### config.mk
export PLATFORM = asap7
export DESIGN_NAME = operand_fetch_stage
export DESIGN_NICKNAME = d
export VERILOG_FILES = /design/src/rtl/operand_fetch_stage.sv
export SDC_FILE = /design/constraint.sdc
export NUM_CORES = 1
export LEC_CHECK = 0
export BUFFER_PORTS_ARGS = -buffer_cell BUFx2_ASAP7_75t_R
export CAP_MARGIN = 5
export CORE_ASPECT_RATIO = 1.75
export CORE_MARGIN = 3
export CORE_UTILIZATION = 52
export CORNER = WC
export DETAILED_ROUTE_END_ITERATION = 10
export GPL_ROUTABILITY_DRIVEN = 1
export HOLD_SLACK_MARGIN = 10.0
export PLACE_DENSITY = 0.85
export SYNTH_ARGS = -nofsm -noshare
export SYNTH_HDL_FRONTEND = slang
export SYNTH_SLANG_ARGS = --single-unit
### constraint.sdc
# times in ps, capacitances in fF
create_clock -name clk -period 645 [get_ports clk]
set_clock_uncertainty 15 [all_clocks]
set_input_delay 32.25 -clock clk [delete_from_list [all_inputs] [get_ports clk]]
set_output_delay 32.25 -clock clk [all_outputs]
set_load 2 [all_outputs]
### src/rtl/operand_fetch_stage.sv
// operand_fetch_stage: register operand fetch with pending-write scoreboard.
// Ports: clk/rst (async, active-low); decode in* (valid/ready);
//   rfRead* to the register file; wb* writeback; out* to execute; flush.
// Build option: OPF_BYPASS_EN forwards the current writeback to operands.
`ifndef WORD_LENGTH
`define WORD_LENGTH 32
`endif

module operand_fetch_stage #(
  parameter int SIZE  = 16,
  parameter int WIDTH = `WORD_LENGTH
) (
  input  logic                    clk,
  input  logic                    rst,
  input  logic                    inValid,
  output logic                    inReady,
  input  logic [$clog2(SIZE)-1:0] inSrcA,
  input  logic [$clog2(SIZE)-1:0] inSrcB,
  input  logic [$clog2(SIZE)-1:0] inDst,
  input  logic                    inDstWrite,
  output logic [$clog2(SIZE)-1:0] rfReadAddr1,
  output logic [$clog2(SIZE)-1:0] rfReadAddr2,
  input  logic [WIDTH-1:0]        rfReadData1,
  input  logic [WIDTH-1:0]        rfReadData2,
  input  logic                    wbEnable,
  input  logic [$clog2(SIZE)-1:0] wbAddr,
  input  logic [WIDTH-1:0]        wbData,
  output logic                    outValid,
  input  logic                    outReady,
  output logic [WIDTH-1:0]        outOpA,
  output logic [WIDTH-1:0]        outOpB,
  output logic [$clog2(SIZE)-1:0] outDst,
  output logic                    outDstWrite,
  input  logic                    flush
);

  localparam int AW = $clog2(SIZE);

  logic [SIZE-1:0] pending;
  logic [SIZE-1:0] pending_next;
  logic            byp_a;
  logic            byp_b;
  logic            haz_a;
  logic            haz_b;
  logic            waw;
  logic            accept;
  logic [WIDTH-1:0] op_a;
  logic [WIDTH-1:0] op_b;

  assign rfReadAddr1 = inSrcA;
  assign rfReadAddr2 = inSrcB;

`ifdef OPF_BYPASS_EN
  assign byp_a = wbEnable && (wbAddr == inSrcA)
              && (inSrcA != '0);
  assign byp_b = wbEnable && (wbAddr == inSrcB)
              && (inSrcB != '0);
`else
  // Without forwarding a matching source waits
  // one cycle for the register file to update.
  logic unused_wb;
  assign unused_wb = ^wbData;
  assign byp_a = 1'b0;
  assign byp_b = 1'b0;
`endif

  assign haz_a = (inSrcA != '0) && pending[inSrcA]
              && !byp_a;
  assign haz_b = (inSrcB != '0) && pending[inSrcB]
              && !byp_b;
  // Writeback does not release a WAW stall early:
  // set and clear of one bit never coincide.
  assign waw = inDstWrite && (inDst != '0)
            && pending[inDst];

  assign inReady = rst && (!outValid || outReady)
                && !flush && !haz_a && !haz_b && !waw;
  assign accept = inValid && inReady;

  always_comb begin
    op_a = rfReadData1;
    if (inSrcA == '0) op_a = '0;
    else if (byp_a) op_a = wbData;
  end

  always_comb begin
    op_b = rfReadData2;
    if (inSrcB == '0) op_b = '0;
    else if (byp_b) op_b = wbData;
  end

  always_comb begin
    pending_next = pending;
    if (wbEnable && (wbAddr != '0))
      pending_next[wbAddr] = 1'b0;
    if (flush && outValid && outDstWrite)
      pending_next[outDst] = 1'b0;
    if (accept && inDstWrite && (inDst != '0))
      pending_next[inDst] = 1'b1;
    pending_next[0] = 1'b0;
  end

  always_ff @(posedge clk or negedge rst) begin
    if (!rst) begin
      pending <= '0;
    end else begin
      pending <= pending_next;
    end
  end

  always_ff @(posedge clk or negedge rst) begin
    if (!rst) begin
      outValid    <= 1'b0;
      outOpA      <= '0;
      outOpB      <= '0;
      outDst      <= '0;
      outDstWrite <= 1'b0;
    end else if (flush) begin
      outValid <= 1'b0;
    end else if (accept) begin
      outValid    <= 1'b1;
      outOpA      <= op_a;
      outOpB      <= op_b;
      outDst      <= inDst;
      outDstWrite <= inDstWrite;
    end else if (outValid && outReady) begin
      outValid <= 1'b0;
    end
  end

  logic [AW-1:0] unused_aw;
  assign unused_aw = '0;

endmodule
# [Word level (Yosys, flattened, before mapping)]
# Cells that the tools add are included.
[op_classes] addsub=0 n_mul=0 n_div=0 magnitude_cmp=8 n_eq_ne=0 shift=0 mux=20 bitwise=6 reduce_logical=33
[ops] operator="$mux W32" n=2
[ops] operator="$mux W16" n=3
[ops] operator="$and A16 B16 Y16" n=2
[ops] operator="$not A16 Y16" n=2
[ops] operator="$lt A4 B5 Y1 const B" n=5
[ops] operator="$logic_and A1 B1 Y1" n=19
[ops] operator="$or A16 B16 Y16" n=1
[ops] operator="$reduce_bool A4 Y1" n=4
[ops] operator="$bmux W1 S4" n=3
[ops] operator="$demux W1 S4" n=3
[ops] operator="$ge A4 B1 Y1 const B" n=3
[ops] operator="$mux W1" n=9
[ops] operator="$logic_not A4 Y1" n=2
[ops] operator="$logic_not A1 Y1" n=5
[ops] operator="$reduce_bool A3 Y1" n=1
[ops] operator="$reduce_and A2 Y1" n=1
[ops] operator="$logic_or A1 B1 Y1" n=1
[ops] operator="$not A1 Y1" n=1
[totals] ff_bits=85 latchBits=0 ramBits=0 romBits=0 in_bits=119 out_inout_bits=79 wordCells=73 n_memories=0

# [Depth between registers and ports, before layout]
# Gate-level depths: netlist (run 1).
[depth] ltp_word=11 mapped_depth=12 mapped_depth_nobuf=7

# [Worst setup path before layout (run 1)]
# No wires, ideal clock.
[synth_path] kind="reg2reg" startpoint="register pending[6]" endpoint="register outOpA[10]" setup_time_ps=37.1 arrival_time_ps=491.3 required_ps=592.9 path_slack_ps=101.6 path_stages_with_launch=10 n_path_buf=3 period_less_slack_ps=543.4 path_cell_list="DFFASRHQNx1 > NAND2x1 > OA211x2 > OA211x2 > OR5x1 > OR5x1 > BUFx3 > BUFx6f > BUFx6f > AOI21x1"
[synth_via] elab_chain_cells=9 word_cells_on_any_way=17 cone_classes="mux: 6; reduce/logical: 11"
[synth_rtl] item="start: declaration" line_no="39" source="logic [SIZE-1:0] pending;"
[synth_rtl] item="start signal: assignment" line_no="107" source="pending <= pending_next;"
[synth_rtl] item="$bmux W1 S4" line_no="67" source="assign haz_a = (inSrcA != '0) && pending[inSrcA]"
[synth_rtl] item="$mux W1 (implied by the code)" line_no="67"
[synth_rtl] item="$logic_and A1 B1 Y1" line_no="67"
[synth_rtl] item="$logic_not A1 Y1" line_no="77" source="&& !flush && !haz_a && !haz_b && !waw;"
[synth_rtl] item="$logic_and A1 B1 Y1 (2 in a row)" line_no="77"
[synth_rtl] item="$logic_and A1 B1 Y1 (*)" line_no="77"
[synth_rtl] item="$logic_and A1 B1 Y1 (*)" line_no="78" source="assign accept = inValid && inReady;"
[synth_rtl] item="$reduce_and A2 Y1 (no line) (*)"
[synth_rtl] item="end signal: assignment" line_no="122" source="outOpA <= op_a;"
[synth_rtl] item="end: declaration" line_no="30" source="output logic [WIDTH-1:0] outOpA,"
# Every way passes the cells marked *; elsewhere a longest branch is shown, timed or not. The select of a mux whose other input is x is not followed.
# A chain may end at the register's enable or synchronous reset.

# [Final worst setup path (run 1)]
[layout_path] startpoint="register pending[6]" endpoint="output inReady"
[layout_via] elab_chain_cells=7 word_cells_on_any_way=15 cone_classes="mux: 6; reduce/logical: 9"
[layout_rtl] item="$bmux W1 S4" line_no="67"
[layout_rtl] item="$mux W1 (implied by the code)" line_no="67"
[layout_rtl] item="$logic_and A1 B1 Y1" line_no="67"
[layout_rtl] item="$logic_not A1 Y1" line_no="77"
[layout_rtl] item="$logic_and A1 B1 Y1 (2 in a row)" line_no="77"
[layout_rtl] item="$logic_and A1 B1 Y1 (*)" line_no="77"
[layout_rtl] item="end: declaration" line_no="16" source="output logic inReady,"
# Marks and branches as above.

==> results of run 1 <==
-- cells in the mapped netlist (9+ instances only) --
cell | count | area, um^2
AOI21x1 | 128 | 14.9
AND3x1 | 18 | 1.57
NOR2x1 | 9 | 0.787
NAND2x1 | 18 | 1.57
DFFASRHQNx1 | 85 | 32.2
BUFx6f | 10 | 1.46
AO221x1 | 13 | 1.90
AND2x2 | 20 | 1.75
OA211x2 | 18 | 2.10
INVx1 | 106 | 4.64
BUFx2 | 16 | 1.17
AO21x1 | 26 | 2.27
-- through the flow --
step	power (W)	area [um^2]	hold WS [ps]	worst slack [ps]
global route	0.000541	104	11.3	1.34
floorplan	0.000347	75.9	-11.0	102
finish	0.000524	104	13.1	17.5
detailed placement	0.000429	87.3	54.2	20.0
global placement	0.000424	87.3	53.4	29.9
CTS	0.000515	102	-0.901	15.0
-- area by class of cell --
type                    instances  area (um^2)  area share [%]
clock buffers                  11         1.20            1.15
clock inverters                 5        0.729           0.699
inverters                     108         4.75            4.56
multi-input cells             276         30.1            28.8
flip-flops and latches         85         32.2            30.9
well taps                     112         3.27            3.13
tie cells                      85         3.72            3.56
repair buffers                385         28.4            27.2
-- state kept, by name, summed over array words and instances (netlist names) --
register / flops
outDst: 4
outOpA: 32
outDstWrite: 1
pending: 15
outValid: 1
outOpB: 32
-- how the worst max path moves through the flow --
stage                     from         end  slack (ps)  cells after the start
finish              pending[6]     inReady          18                      7
global route        pending[6]     inReady           1                      7
global placement    pending[6]  outOpA[21]          30                      8
CTS                 pending[6]  outOpA[21]          15                      8
detailed placement  pending[6]  outOpA[21]          20                      8
floorplan           pending[6]  outOpA[10]         102                      9
-- where the power goes --
part           switching (W)  internal [W]
Sequential         0.0000435      0.000191
Combinational       0.000112      0.000101
Clock              0.0000452     0.0000301
Total               0.000201      0.000322
-- tightest hold or removal path: stages --
cell   delay [ps]
BUFx2          20
BUFx3          27
BUFx2          27
BUFx3          74
-- cell usage in the layout (no fill, tap or decap), drive strengths merged, types with 9 or more instances in the layout --
cell type	count
AND2	20
AND3	18
AO21	26
AO221	13
AOI21	128
BUF	396
DFFASRHQN	85
INV	112
NAND2	18
NOR2	9
OA211	18
TIEHI	85
-- per-layer routing --
metal  part of all wire [%]  track usage (%)  vias to the layer above
M1                        -                -                     2470
M5                      8.9             5.17                        0
M6                        0                0                        0
M2                       27             13.7                     3606
M4                       11             3.48                      123
M3                       54             19.4                      543
M7                        0                0                        -
-- timing repair --
action	in CTS	in global routing
hold buffers	173	34
setup endpoints to repair	0	10
resized for setup	0	1
hold endpoints to repair	118	34
-- cell families (layout without fill, tap and decap cells) --
family | after synthesis | after routing | share of synthesized area, %
other | 1 | 85 | 0.0605
buffers and inverters | 149 | 509 | 13.8
DFF | 85 | 85 | 44.6
AOI/OAI and AO/OA | 196 | 196 | 31.5
and+or+nand+nor | 80 | 80 | 10.1
==> impl_metrics.env, run 1 <==
export IMPL_crit_fanout=5
export IMPL_grt_pass1_vias=6419
export IMPL_track_usage_pct=8.59
export IMPL_cp_arrival_ps=580
export IMPL_tightest_slew_ps=243
export IMPL_power_density_mw_per_mm2=5020
export IMPL_fp_coreArea_um2=134
export IMPL_crit_path_end_kind="output pin"
export IMPL_grt_max_degree=52
export IMPL_grt_pass1_wl_um=3500
export IMPL_cp_data_required_time_ps=598
export IMPL_wl_m3_um=1330
export IMPL_setup_viol=0
export IMPL_gp_congestion=0.577
export IMPL_startpoint_type="register"
export IMPL_p_leak_nw=1010
export IMPL_ys_ff_latch=85
export IMPL_die_h_um=21.6
export IMPL_fmax_mhz=1590
export IMPL_vias=6742
export IMPL_die_w_um=14.9
export IMPL_post_cts_repair_setup_buffers=0
export IMPL_n_antenna_cell=0
export IMPL_path_delay_family="simple AND/OR/NAND/NOR gates"
export IMPL_worstPathCellList="NAND2x1 > OA211x2 > OA211x2 > OR5x1 > OR4x1 > INVx2 > BUFx2"
export IMPL_final_layout_size_suffix_gt1_share_pct=46.7
export IMPL_m2Wirelength_um=662
export IMPL_rsz0062_at_grt="no"
export IMPL_layout_cells_non_filler=1067
export IMPL_min_period_ps=627
export IMPL_post_place_cells=844
export IMPL_dp_hpwl_um=1700
export IMPL_max_cap_violations=0
export IMPL_wl_per_cell_um=2.33
export IMPL_reg2reg_from="pending[6]"
export IMPL_slowest_delay_ps=119
export IMPL_initial_core_util_pct=54.0
export IMPL_cts_htree_levels=3
export IMPL_cts_root_buf="BUFx4"
export IMPL_synth_flop_cell="DFFASRHQNx1"
export IMPL_yosysUniqueCellTypes=29
export IMPL_first_pass_iters=4
export IMPL_run_status="completed"
export IMPL_hold_viol=0
export IMPL_path_clk_slew_ps=44
export IMPL_drc=0
export IMPL_cts_max_path_buffers=2
export IMPL_setup_tns_ps=0
export IMPL_synth_seq_area_share_pct=44.6
export IMPL_finish_utilization_pct=77.9
export IMPL_nFillCells=538
export IMPL_num_rows=56
export IMPL_r2r_cells=8
export IMPL_max_slew_margin_rel_pct=24.0
export IMPL_netlist_area_um2=72.3
export IMPL_via_per_inst=6.32
export IMPL_ant_nets=0
export IMPL_io_pins=198
export IMPL_wl_m4_um=269
export IMPL_cts_tree="built"
export IMPL_r2r_end="outOpA[24]"
export IMPL_drt_wl_total_um=2490
export IMPL_critPathBufInv=2
export IMPL_drv_slew=0
export IMPL_avgSynthCellArea_um2=0.141
export IMPL_ys_warn_count=1
export IMPL_irDropWorstVdd_mv=1.86
export IMPL_clkSinkCount=85
export IMPL_postSynth_asyncResetShare_pct=100
export IMPL_hold_path_class="input pin to asynchronous set/reset pin"
export IMPL_r2r_slack_ps=19
export IMPL_io_buffers=165
export IMPL_synth_cells=511
export IMPL_clk_latency_ps=95
export IMPL_cts_buffers=9
export IMPL_critPathSlowestCell="DFFASRHQNx1"
export IMPL_overflow=0
export IMPL_dieArea_um2=322
export IMPL_final_nets=1069
export IMPL_area_growth_pct=44.4
export IMPL_path_common_cell="OA211x2"
export IMPL_crit_type="register to output pin"
export IMPL_drtIter0Drc=183
export IMPL_final_period_utilization_pct=97.3
No activity file was read; power rests on OpenSTA's default activity.
==> inputs of run 2 (changes only) <==
GPL_TIMING_DRIVEN = 0   (was not set)
RECOVER_POWER = 50   (was not set)
==> impl_metrics.env, run 2 (synthesis gave the netlist of run 1 again) <==
export IMPL_run_status="completed"
export IMPL_overflow=0
export IMPL_setup_tns_ps=0
export IMPL_path_clk_slew_ps=51
export IMPL_fp_coreArea_um2=134
export IMPL_largestRegisters="outOpA x32, outOpB x32, pending x15"
export IMPL_final_nets=1100
export IMPL_min_period_ps=626
export IMPL_hold_viol=0
export IMPL_wl_per_cell_um=2.30
export IMPL_critPathSlowestCell="DFFASRHQNx1"
export IMPL_io_buffers=161
export IMPL_crit_type="register to output pin"
export IMPL_layout_common_cells="389 x BUFx2, 128 x AOI21x1, 106 x INVx1"
export IMPL_crit_path_end_kind="output pin"
export IMPL_io_pins=198
export IMPL_path_delay_family="simple AND/OR/NAND/NOR gates"
export IMPL_clkSinkCount=85
export IMPL_pre_cts_ws_ps=67.9
export IMPL_p_leak_nw=1200
export IMPL_max_slew_margin_rel_pct=14.6
export IMPL_irDropWorstVdd_mv=1.88
export IMPL_grt_pass1_vias=6589
export IMPL_final_layout_size_suffix_gt1_share_pct=48.3
export IMPL_cp_arrival_ps=579
export IMPL_cts_repair_resized=0
export IMPL_clockPowerShare_pct=14.6
export IMPL_crit_fanout=5
export IMPL_p_int_w=0.000323
export IMPL_grt_pass1_wl_um=3650
export IMPL_startpoint_type="register"
export IMPL_hold_path_class="input pin to asynchronous set/reset pin"
export IMPL_p_seq_share_pct=44.6
export IMPL_dieArea_um2=322
export IMPL_cts_tree="built"
export IMPL_area_growth_pct=50.8
export IMPL_drc=0
export IMPL_p_comb_share_pct=40.8
export IMPL_initial_core_util_pct=54.0
export IMPL_setup_viol=0
export IMPL_p_sw_w=0.000203
export IMPL_track_usage_pct=9.05
export IMPL_cts_buffers=9
export IMPL_gp_congestion=0.584
export IMPL_r2r_cells=11
export IMPL_swShare_pct=38.6
export IMPL_rsz0062_at_grt="no"
export IMPL_dp_hpwl_um=1780
export IMPL_via_per_inst=6.26
export IMPL_final_common_cell="BUFx2"
export IMPL_r2r_slack_ps=39
export IMPL_design_area_um2=109
export IMPL_finish_utilization_pct=81.4
export IMPL_tightest_slew_ps=273
export IMPL_die_h_um=21.6
export IMPL_reg2reg_from="pending[7]"
export IMPL_cts_root_buf="BUFx4"
export IMPL_vias=6878
export IMPL_grt_max_degree=40
export IMPL_cts_max_path_buffers=2
export IMPL_worstPathCellList="NAND2x1 > OA211x2 > OA211x2 > OR5x1 > OR4x1 > BUFx2 > INVx2 > BUFx2"
export IMPL_die_w_um=14.9
export IMPL_first_pass_iters=5
export IMPL_final_period_utilization_pct=97.1
export IMPL_power_total_w=0.000527
export IMPL_ant_nets=0
export IMPL_clk_latency_ps=95
export IMPL_fmax_mhz=1600
export IMPL_critPathBufInv=3
export IMPL_drv_slew=0
export IMPL_setup_ws_ps=18.5
export IMPL_slowest_delay_ps=122
export IMPL_max_cap_violations=0
export IMPL_cts_htree_levels=3
export IMPL_place_area_um2=91.6
export IMPL_drt_wl_total_um=2530
export IMPL_num_rows=56
export IMPL_n_antenna_cell=0
export IMPL_power_density_mw_per_mm2=4840
export IMPL_drtIter0Drc=172
export IMPL_r2r_end="outOpA[30]"
export IMPL_cp_data_required_time_ps=598
==> run 2: cell types whose count changed in the layout (fill, tap and decap cells not counted), moves of 2 or more <==
cell	before	now
BUFx12f	0	7
BUFx2	378	389
BUFx3	4	7
BUFx6f	3	10
CKINVDCx5p33	0	2
==> run 2: what timing repair did <==
action / CTS / global route
setup buffers: 0 / 2
hold buffers: 180 / 31
hold endpoints to repair: 166 / 41
setup endpoints to repair: 0 / 1
==> run 2: area by class of cell <==
cell class                      count  area, um^2
Inverter                          108        4.75
Multi-Input combinational cell    276        30.0
Fill cell                         541        24.9
Clock buffer                       10        1.09
Timing Repair Buffer              375        27.6
Sequential cell                    85        32.2
Buffer                             41        5.19
Tie cell                           85        3.72
Tap cell                          112        3.27
Clock inverter                      6        1.05
==> run 2: layer usage <==
layer	up-vias	track usage, %	routed length [um]
M7	-	0	0
M6	0	0	0
M5	0	4.98	233
M4	127	3.39	273
M3	531	20.4	1330
M2	3688	15.1	694
M1	2532	-	-
==> run 2: stage by stage <==
| stage | std cells | hold WS (ps) |
|---|---|---|
| finish | 1098 | 10.4 |
| global route | 1098 | 8.33 |
| CTS | 1066 | -54.7 |
| detailed placement | 870 | 39.2 |
| global placement | 868 | 52.2 |
| floorplan | 595 | -11.0 |
==> run 2: how the worst max path moves through the flow <==
stage,depth (start not counted),start,slack (ps),end
floorplan,9,pending[6],102,outOpA[10]
global placement,9,rst,-121,outOpA[20]
detailed placement,9,pending[6],68,outOpA[8]
CTS,8,pending[6],13,inReady
global route,8,pending[7],1,inReady
finish,8,pending[7],19,inReady
==> run 2: worst reg2reg max path: stages, from the launching register on <==
cell and delay (ps):
DFFASRHQNx1 122, NAND2x1 20, OA211x2 55, OA211x2 49
OR5x1 81, OR5x1 75, BUFx3 37, BUFx12f 36
BUFx12f 39, AOI21x1 23, BUFx2 32, AOI21x1 15
==> run 2: power by group through the flow <==
| stage | logic, W | registers, W | clock network [W] |
|---|---|---|---|
| finish | 0.000215 | 0.000235 | 0.0000768 |
| global route | 0.000227 | 0.000238 | 0.0000810 |
| CTS | 0.000210 | 0.000232 | 0.0000767 |
| detailed placement | 0.000198 | 0.000236 | 0 |
| global placement | 0.000194 | 0.000235 | 0 |
| floorplan | 0.000117 | 0.000230 | 0 |
==> inputs of run 3 (changes only) <==
CORE_MARGIN = 1   (was 3)
CORE_UTILIZATION = 55   (was 52)
PLACE_DENSITY = 0.89   (was 0.85)
clock period = 815 ps   (was 645 ps; I/O delays follow)
==> impl_metrics.env, run 3 (synthesis gave the netlist of run 1 again) <==
export IMPL_run_status="completed"
export IMPL_hold_path_class="input pin to register"
export IMPL_p_leak_nw=1190
export IMPL_io_buffers=161
export IMPL_post_cts_repair_setup_buffers=0
export IMPL_io_pins=198
export IMPL_max_slew_margin_rel_pct=23.4
export IMPL_gp_congestion=0.623
export IMPL_area_growth_pct=50.1
export IMPL_drc=0
export IMPL_setup_ws_ps=169
export IMPL_crit_path_end_kind="output pin"
export IMPL_fp_coreArea_um2=128
export IMPL_num_rows=55
export IMPL_final_period_utilization_pct=79.2
export IMPL_n_antenna_cell=0
export IMPL_overflow=0
export IMPL_r2r_cells=11
export IMPL_crit_type="register to output pin"
export IMPL_grt_max_degree=36
export IMPL_dieArea_um2=183
export IMPL_worstPathCellList="NAND2x1 > OA211x2 > OA211x2 > OR5x1 > OR4x1 > BUFx2 > INVx2 > BUFx2"
export IMPL_tightest_slew_ps=245
export IMPL_ant_nets=0
export IMPL_nFillCells=470
export IMPL_final_common_cell="BUFx2"
export IMPL_cp_data_required_time_ps=759
export IMPL_max_cap_violations=0
export IMPL_track_usage_pct=15.2
export IMPL_fmax_mhz=1550
export IMPL_critPathSlowestCell="DFFASRHQNx1"
export IMPL_drt_wl_total_um=2340
export IMPL_die_h_um=17.2
export IMPL_crit_fanout=5
export IMPL_first_pass_iters=4
export IMPL_holdBufCountCts=178
export IMPL_final_layout_size_suffix_gt1_share_pct=47.9
export IMPL_power_total_w=0.000417
export IMPL_via_per_inst=6.41
export IMPL_cts_repair_resized=0
export IMPL_clk_latency_ps=97
export IMPL_setup_viol=0
export IMPL_power_density_mw_per_mm2=3850
export IMPL_cp_arrival_ps=590
export IMPL_pre_cts_ws_ps=234
export IMPL_slowest_delay_ps=123
export IMPL_setup_tns_ps=0
export IMPL_min_period_ps=646
export IMPL_drtIter0Drc=108
export IMPL_critical_path_cell_count=8
export IMPL_cts_tree="built"
export IMPL_drv_slew=0
export IMPL_vias=6981
export IMPL_initial_core_util_pct=56.7
export IMPL_final_nets=1093
export IMPL_grt_pass1_wl_um=3460
export IMPL_path_clk_slew_ps=46
export IMPL_cts_root_buf="BUFx4"
export IMPL_wl_per_cell_um=2.15
export IMPL_grt_pass1_vias=6759
export IMPL_clkSinkCount=85
export IMPL_hold_viol=0
export IMPL_critPathBufInv=3
export IMPL_cts_buffers=9
export IMPL_startpoint_type="register"
export IMPL_cts_max_path_buffers=2
export IMPL_cts_htree_levels=3
export IMPL_path_delay_family="simple AND/OR/NAND/NOR gates"
export IMPL_layout_common_cells="383 x BUFx2, 128 x AOI21x1, 106 x INVx1"
export IMPL_rsz0062_at_grt="no"
export IMPL_irDropWorstVdd_mv=1.25
export IMPL_hold_path_depth=5
export IMPL_largestRegisters="outOpA x32, outOpB x32, pending x15"
export IMPL_die_w_um=10.7
export IMPL_dp_hpwl_um=1470
run 3: worst paths after layout:
kind                            startpoint         end  slack (ps)
max in group asynchronous              rst  outOpB[14]         649
worst min-delay path              inDst[3]   outDst[3]          19
worst max register to register  pending[7]  outOpB[16]         201
worst min register to register   outOpA[1]   outOpA[1]          68
min in group asynchronous              rst  outOpA[16]          51
worst max-delay path            pending[7]     inReady         169
run 3: power by group:
group | internal (W) | switching (W)
registers | 0.000151 | 0.0000354
clock network | 0.0000220 | 0.0000417
logic | 0.0000801 | 0.0000860
run 3: worst register-to-register path, stage delays in order (launching register included):
cell         delay (ps)
DFFASRHQNx1         123
NAND2x1              21
OA211x2              56
OA211x2              50
OR5x1                82
OR5x1                77
BUFx3                38
BUFx12f              36
BUFx12f              39
AOI21x1              22
BUFx2                33
AOI21x1              16
run 3: through the flow:
step                cells  instance area (um^2)  utilization, %  hold slack, ps
floorplan             595                  75.9               -           -2.50
global placement      866                  90.9            71.3            60.5
detailed placement    868                  91.5            71.8            52.4
CTS                  1062                   107            83.9           -48.0
global route         1089                   108            85.0            16.1
finish               1089                   108            85.0            18.5
run 3: cell type report:
cell class | instances | area [um^2] | share of cell area, %
sequential | 85 | 32.2 | 29.7
tie | 85 | 3.72 | 3.43
timing repair buffer | 368 | 26.9 | 24.8
clock buffer | 9 | 0.919 | 0.847
clock inverter | 7 | 1.52 | 1.40
tap | 110 | 3.21 | 2.96
inverter | 108 | 4.75 | 4.38
multi-input combinational | 276 | 30.0 | 27.7
buffer | 41 | 5.19 | 4.79
run 3: layer usage:
layer / routed length [um] / up-vias / track usage (%)
M1: - / 2518 / -
M2: 566 / 3635 / 25.3
M3: 1340 / 661 / 36.5
M4: 246 / 167 / 3.59
M5: 186 / 0 / 7.48
M6: 0 / 0 / 0
M7: 0 / - / 0
